===== config.mk =====
export PLATFORM = ihp-sg13g2
export DESIGN_NAME = ram_address_decode
export DESIGN_NICKNAME = d
export VERILOG_FILES = /design/src/rtl/gpu_alu_pkg.sv /design/src/rtl/ram_address_decode_iter_divider.sv /design/src/rtl/ram_address_decode.sv
export SDC_FILE = /design/constraint.sdc
export NUM_CORES = 2
export LEC_CHECK = 0
export BUFFER_PORTS_ARGS = -buffer_cell sg13g2_buf_4
export CELL_PAD_IN_SITES_DETAIL_PLACEMENT = 0
export CELL_PAD_IN_SITES_GLOBAL_PLACEMENT = 1
export CORE_MARGIN = 20
export CORE_UTILIZATION = 50
export DETAILED_ROUTE_END_ITERATION = 6
export PLACE_DENSITY = 0.9
export RECOVER_POWER = 100
export REMOVE_ABC_BUFFERS = 1
export SLEW_MARGIN = 20
export SYNTH_ARGS = -nofsm -noshare
export SYNTH_HDL_FRONTEND = slang
export SYNTH_SLANG_ARGS = --single-unit

===== constraint.sdc =====
create_clock -name clk -period 7.26 [get_ports clk]
set_input_delay 0.726 -clock clk [delete_from_list [all_inputs] [get_ports clk]]
set_output_delay 0.726 -clock clk [all_outputs]
set_load 0.01 [all_outputs]

===== src/rtl/gpu_alu_pkg.sv =====
// Shared constants and state encoding for the ALU-stage RAM address calculators
// (forward address calculation and its inverse decoder).
package gpu_alu_pkg;

    localparam int ADDR_W          = 27;
    localparam int COORD_W         = 16;
    localparam int FRAME_W         = 8;
    localparam int BYTES_PER_PIXEL = 2;

    typedef enum logic [2:0] {
        IDLE,
        CHECK,
        DIV_FRAME,
        DIV_ROW,
        DONE
    } addr_dec_state_t;

endpackage


===== src/rtl/ram_address_decode_iter_divider.sv =====
// Unsigned restoring divider, one quotient bit per cycle. The load cycle already
// performs the first step, so a full division occupies exactly DIVIDEND_W cycles.
module iter_divider #(
    parameter int DIVIDEND_W = 26,
    parameter int DIVISOR_W  = 32
) (
    input  logic                  clk,
    input  logic                  rst,
    input  logic                  load,
    input  logic [DIVIDEND_W-1:0] dividend,
    input  logic [DIVISOR_W-1:0]  divisor,
    output logic                  busy,
    output logic [DIVIDEND_W-1:0] quotient,
    output logic [DIVIDEND_W-1:0] remainder
);

    localparam int CNT_W = $clog2(DIVIDEND_W + 1);

    logic [DIVISOR_W-1:0]  rem_q, rem_d;
    logic [DIVISOR_W-1:0]  divisor_q, divisor_d;
    logic [DIVIDEND_W-1:0] acc_q, acc_d;
    logic [CNT_W-1:0]      count_q, count_d;

    logic [DIVISOR_W-1:0]  step_rem;
    logic [DIVISOR_W-1:0]  step_div;
    logic [DIVIDEND_W-1:0] step_acc;
    logic [DIVISOR_W:0]    trial;
    logic [DIVISOR_W:0]    diff;

    assign busy      = (count_q != '0);
    assign quotient  = acc_q;
    // The remainder never exceeds the partial dividend, so it fits the dividend width.
    assign remainder = rem_q[DIVIDEND_W-1:0];

    always_comb begin
        step_rem  = load ? '0 : rem_q;
        step_acc  = load ? dividend : acc_q;
        step_div  = load ? divisor : divisor_q;
        trial     = {step_rem, step_acc[DIVIDEND_W-1]};
        diff      = trial - {1'b0, step_div};

        rem_d     = rem_q;
        acc_d     = acc_q;
        divisor_d = divisor_q;
        count_d   = count_q;

        if (load || busy) begin
            // The top bit of diff is the borrow: set exactly when trial < divisor.
            if (!diff[DIVISOR_W]) begin
                rem_d = diff[DIVISOR_W-1:0];
                acc_d = {step_acc[DIVIDEND_W-2:0], 1'b1};
            end else begin
                rem_d = trial[DIVISOR_W-1:0];
                acc_d = {step_acc[DIVIDEND_W-2:0], 1'b0};
            end
            divisor_d = step_div;
            count_d   = load ? CNT_W'(DIVIDEND_W - 1) : count_q - CNT_W'(1);
        end
    end

    always_ff @(posedge clk or negedge rst) begin
        if (!rst) begin
            rem_q     <= '0;
            divisor_q <= '0;
            acc_q     <= '0;
            count_q   <= '0;
        end else begin
            rem_q     <= rem_d;
            divisor_q <= divisor_d;
            acc_q     <= acc_d;
            count_q   <= count_d;
        end
    end

endmodule


===== src/rtl/ram_address_decode.sv =====
// Inverse of the layer RAM address calculation: byte offset -> (frame, row, column)
// for sprites, character index -> first-pixel column for text.
module ram_address_decode #(
    parameter int ADDR_W  = gpu_alu_pkg::ADDR_W,
    parameter int COORD_W = gpu_alu_pkg::COORD_W,
    parameter int FRAME_W = gpu_alu_pkg::FRAME_W
) (
    input  logic               clk,
    input  logic               rst,
    input  logic               start,
    input  logic               isSprite,
    input  logic [COORD_W-1:0] height,
    input  logic [COORD_W-1:0] width,
    input  logic [ADDR_W-1:0]  addressOffsetBytes,
    output logic               rdy,
    output logic               done,
    output logic               err,
    output logic [FRAME_W-1:0] frameNumber,
    output logic [COORD_W-1:0] layerY,
    output logic [COORD_W-1:0] layerX
);

    import gpu_alu_pkg::*;

    localparam int ALIGN_SH = $clog2(BYTES_PER_PIXEL);
    localparam int PIX_W    = ADDR_W - ALIGN_SH;
    localparam int AREA_W   = 2 * COORD_W;
    localparam int PROD_W   = ADDR_W + COORD_W;

    addr_dec_state_t    state_q, state_d;
    logic               is_sprite_q, is_sprite_d;
    logic [COORD_W-1:0] height_q, height_d;
    logic [COORD_W-1:0] width_q, width_d;
    logic [ADDR_W-1:0]  addr_q, addr_d;
    logic [FRAME_W-1:0] frame_tmp_q, frame_tmp_d;
    logic               frame_ovf_q, frame_ovf_d;
    logic               err_q, err_d;
    logic [FRAME_W-1:0] frame_q, frame_d;
    logic [COORD_W-1:0] layer_y_q, layer_y_d;
    logic [COORD_W-1:0] layer_x_q, layer_x_d;

    logic               div_load;
    logic [PIX_W-1:0]   div_dividend;
    logic [AREA_W-1:0]  div_divisor;
    logic               div_busy;
    logic [PIX_W-1:0]   div_quotient;
    logic [PIX_W-1:0]   div_remainder;

    logic [AREA_W-1:0]  area;
    logic [PROD_W-1:0]  text_product;
    logic               input_err;

    assign area         = AREA_W'(height_q) * AREA_W'(width_q);
    assign text_product = PROD_W'(addr_q) * PROD_W'(width_q);
    assign input_err    = (width_q == '0) ||
                          (is_sprite_q && ((height_q == '0) || (addr_q[ALIGN_SH-1:0] != '0)));

    assign rdy         = (state_q == IDLE);
    assign done        = (state_q == DONE);
    assign err         = err_q;
    assign frameNumber = frame_q;
    assign layerY      = layer_y_q;
    assign layerX      = layer_x_q;

    iter_divider #(
        .DIVIDEND_W (PIX_W),
        .DIVISOR_W  (AREA_W)
    ) u_divider (
        .clk       (clk),
        .rst       (rst),
        .load      (div_load),
        .dividend  (div_dividend),
        .divisor   (div_divisor),
        .busy      (div_busy),
        .quotient  (div_quotient),
        .remainder (div_remainder)
    );

    always_comb begin
        state_d      = state_q;
        is_sprite_d  = is_sprite_q;
        height_d     = height_q;
        width_d      = width_q;
        addr_d       = addr_q;
        frame_tmp_d  = frame_tmp_q;
        frame_ovf_d  = frame_ovf_q;
        err_d        = err_q;
        frame_d      = frame_q;
        layer_y_d    = layer_y_q;
        layer_x_d    = layer_x_q;
        div_load     = 1'b0;
        div_dividend = '0;
        div_divisor  = '0;

        case (state_q)
            IDLE: begin
                if (start) begin
                    is_sprite_d = isSprite;
                    height_d    = height;
                    width_d     = width;
                    addr_d      = addressOffsetBytes;
                    state_d     = CHECK;
                end
            end
            CHECK: begin
                if (input_err) begin
                    err_d     = 1'b1;
                    frame_d   = '0;
                    layer_y_d = '0;
                    layer_x_d = '0;
                    state_d   = DONE;
                end else if (!is_sprite_q) begin
                    err_d     = ((text_product >> COORD_W) != '0);
                    frame_d   = '0;
                    layer_y_d = '0;
                    layer_x_d = err_d ? '0 : text_product[COORD_W-1:0];
                    state_d   = DONE;
                end else begin
                    div_load     = 1'b1;
                    div_dividend = addr_q[ADDR_W-1:ALIGN_SH];
                    div_divisor  = area;
                    state_d      = DIV_FRAME;
                end
            end
            DIV_FRAME: begin
                // The remainder within one frame becomes the dividend of the row division.
                if (!div_busy) begin
                    frame_tmp_d  = div_quotient[FRAME_W-1:0];
                    frame_ovf_d  = ((div_quotient >> FRAME_W) != '0);
                    div_load     = 1'b1;
                    div_dividend = div_remainder;
                    div_divisor  = AREA_W'(width_q);
                    state_d      = DIV_ROW;
                end
            end
            DIV_ROW: begin
                if (!div_busy) begin
                    err_d     = frame_ovf_q;
                    frame_d   = frame_ovf_q ? '0 : frame_tmp_q;
                    layer_y_d = frame_ovf_q ? '0 : div_quotient[COORD_W-1:0];
                    layer_x_d = frame_ovf_q ? '0 : div_remainder[COORD_W-1:0];
                    state_d   = DONE;
                end
            end
            DONE: begin
                state_d = IDLE;
            end
            default: begin
                state_d = IDLE;
            end
        endcase
    end

    always_ff @(posedge clk or negedge rst) begin
        if (!rst) begin
            state_q     <= IDLE;
            is_sprite_q <= 1'b0;
            height_q    <= '0;
            width_q     <= '0;
            addr_q      <= '0;
            frame_tmp_q <= '0;
            frame_ovf_q <= 1'b0;
            err_q       <= 1'b0;
            frame_q     <= '0;
            layer_y_q   <= '0;
            layer_x_q   <= '0;
        end else begin
            state_q     <= state_d;
            is_sprite_q <= is_sprite_d;
            height_q    <= height_d;
            width_q     <= width_d;
            addr_q      <= addr_d;
            frame_tmp_q <= frame_tmp_d;
            frame_ovf_q <= frame_ovf_d;
            err_q       <= err_d;
            frame_q     <= frame_d;
            layer_y_q   <= layer_y_d;
            layer_x_q   <= layer_x_d;
        end
    end

endmodule

==> summary.txt <==
Layout
  • # diodes: 0
  • FF+latch area: a little over 10000 sq um
  • Final core occ: between 50% and 60%
  • Share of layout cells above drive strength 1: about 1.9%
  • Area growth syn-to-layout: 0.888%
  • Commonest cells after routing, fill and taps aside: nand2_1, xnor2_1, o21ai_1, nor2_1, buf_1
  • FILL cells: a little over 9000
  • Commonest non-fill, non-tap cell in the layout: nand2_1
  • Footprint of the multi-input gates: a little under 60000 sq um
  • Final instance area: 76500 sq um
  • Final #Nets: slightly below 7000

Die
  • Area of the die: 184000 sq um
  • Num ports: around 110
  • FP Rows: between 100 and 150
  • Core ar.: between 100000 and 150000 sq um
  • Initial Util: 50.6%
  • Tapcells: 0
  • Die width: between 400 and 500 um
  • Die H: ~430 um

Yosys
  • Distinct cells, synth: 39
  • #FFs+latches synth: 208
  • Syn_area_per_cell: 11.1 sq um
  • Cell Area, Synth: 75800 sq um
  • Post-synthesis sequential area ratio: between 10 and 15%
  • Syn Inst Count: about 6800
  • Synth warnings: 1

Clocking
  • # clock sinks: around 210
  • CTS H-tree depth: 2
  • Clock buffer depth: 3
  • Hold buffer count at cts: 0
  • TritonCTS clock tree: done
  • CTS buffer count: 32
  • Clock latency on the worst-skew pair: about 0.27 ns
  • Root Buffer: buf_16
  • CTS clk-pin slew, worst paths: ~0.030 ns

STA
  • Fin. max-slew vios: 0
  • FMAX: 0.148 GHz
  • Final hold vios: 0
  • Pins over their fanout limit: 0
  • Max-slew headroom: between 70 and 80%
  • Worst Skew: 0.0152 ns
  • Final worst path period need: slightly below 7 ns
  • Crit share post-route: slightly above 90%
  • Worst Max-Slew Pin Slew: around 0.74 ns
  • Setup violators final: 0

Route
  • DRT Wirelength: between 150 and 200 mm
  • Routed Antenna Nets: 0
  • DR iter-0 viols: 2872
  • Vias per inst: around 6.5
  • Avg WL per Cell: around 26 um
  • Remaining DRCs: 0
  • Vias: about 44000
  • DRT Pass-1 Iters: 6

GRT
  • First-pass GRT wire length: approximately 270 mm
  • Global Route Usage Sum: between 10% and 20%
  • Vias in the first global route: ~41000
  • Total gr overflow: 0
  • Largest net degree at the start of global routing: 9
  • Antenna violations before repair: 0

Setup path
  • Critical path class: reg -> reg
  • Crit-path max cell delay: ~0.44 ns
  • Worst EP required: between 7 and 8 ns
  • Slowest CP cell: a221oi_1
  • WP data arrival: approximately 6.9 ns
  • Critical Path Start Type: flop
  • Crit path max fanout: 8
  • CP endpoint kind: flop

Hold path
  • Hold Crit Class: reg -> reg

Place
  • Gpl congestion: slightly below 0.5
  • DP Area: 75000 sq um
  • HPWL after DPL: 146 mm
  • Port buffer count: 105

Run status
  • Status: completed

Job
  • Max_cap viols: 0
metrics by stage:
stage / setup TNS [ns] / setup WS, ns / instances / hold slack (ns)
final: 0 / 0.482 / 6763 / 0.288
after floorplan: -56.62 / -1.81 / 6156 / 0.266
after global routing: -0.0394 / -0.0136 / 6763 / 0.306
after CTS: 0 / 0.325 / 6744 / 0.286
after detailed placement: 0 / 0.356 / 6708 / 0.282
after global placement: 0 / 0.580 / 6708 / 0.282
critical path, delay by kind of cell (launching register included):
| kind | cells | cell delay (ns) |
|---|---|---|
| AOI/OAI and AO/OA | 16 | 2.89 |
| xor gates and xnor gates | 9 | 2.04 |
| and+or+nand+nor | 6 | 0.77 |
| buffers and inverters | 3 | 0.45 |
| DFF | 1 | 0.28 |
| muxes | 1 | 0.19 |
kinds of logic (layout without fill, tap and decap cells):
| family | count (synthesis) | count (layout) | synth area share (%) |
|---|---|---|---|
| mux | 112 | 112 | 2.68 |
| xor+xnor | 1192 | 1192 | 22.8 |
| compound gates | 1508 | 1508 | 19.9 |
| flops | 208 | 208 | 13.4 |
| simple gates | 2934 | 2934 | 32.2 |
| buf+inv | 868 | 809 | 8.90 |
synth_stat cells:
master	instances	area, sq um
nand2_1	1146	8320
xnor2_1	853	12400
o21ai_1	649	5890
buf_1	513	3720
nor2_1	504	3660
a21oi_1	444	4030
xor2_1	339	4920
and2_1	263	2390
or2_1	215	1950
dfrbpq_1	208	10200
inv_1	199	1080
nand3_1	183	1660
a21o_1	154	1960
a22oi_1	151	1640
nand2b_1	137	1240
mux2_1	112	2030
nor2b_1	111	1010
a221oi_1	105	1520
nor3_1	103	934
nand4_1	100	1090
buf_2	87	789
buf_4	53	769
nor4_1	38	414
and3_1	35	445
and4_1	27	392
or3_1	24	305
nand3b_1	20	254
or4_1	15	218
buf_8	11	259
nor2_2	7	76.2
a21oi_2	4	58.1
buf_16	2	90.7
inv_2	2	14.5
nand2_2	2	21.8
nor3_2	2	32.7
a21o_2	1	14.5
inv_8	1	18.1
nor2b_2	1	12.7
nor4_2	1	21.8
cell type report:
cell class,instances,share of cell area [%]
Clock buffer,35,2.02
Timing Repair Buffer,571,6.23
Clock inverter,1,0.00949
Inverter,202,1.46
Sequential cell,208,13.3
Multi-Input combinational cell,5746,77.0
worst paths after layout:
kind	startpoint	to	slack, ns	cells after the start
worst max-delay path	width_q[2]	u_divider.rem_q[19]	0.48	35
worst min-delay path	frame_tmp_q[0]	frameNumber[0]	0.29	2
worst max register to register	width_q[2]	u_divider.rem_q[19]	0.48	35
worst min register to register	frame_tmp_q[0]	frameNumber[0]	0.29	2
max in group asynchronous	rst	addr_q[20]	4.90	7
min in group asynchronous	rst	u_divider.rem_q[27]	0.86	1
state kept, by name, indices dropped and copies added, names as in the netlist, 3 cells and up:
signal / flops
u_divider.divisor_q: 32
u_divider.rem_q: 32
addr_q: 27
u_divider.quotient: 26
height_q: 16
layerX: 16
layerY: 16
width_q: 16
frameNumber: 8
frame_tmp_q: 8
u_divider.count_q: 5
state_q: 3
repair_timing:
item | CTS | global route
setup buffers | 0 | 19
gates resized for setup | 0 | 4
hold endpoints to repair | 0 | 0
setup endpoints to repair | 0 | 35
layer usage:
layer / vias to the layer above / track usage, % / wire [um]
Metal1: 22500 / - / -
Metal2: 20200 / 28.8 / 86600
Metal3: 1522 / 18.8 / 76700
Metal4: 27 / 0.398 / 10800
Metal5: - / 0 / 201
Power is left out: the tool's default activity adds up to more than one toggle a clock period on the data nets, which glitch-free logic cannot reach.
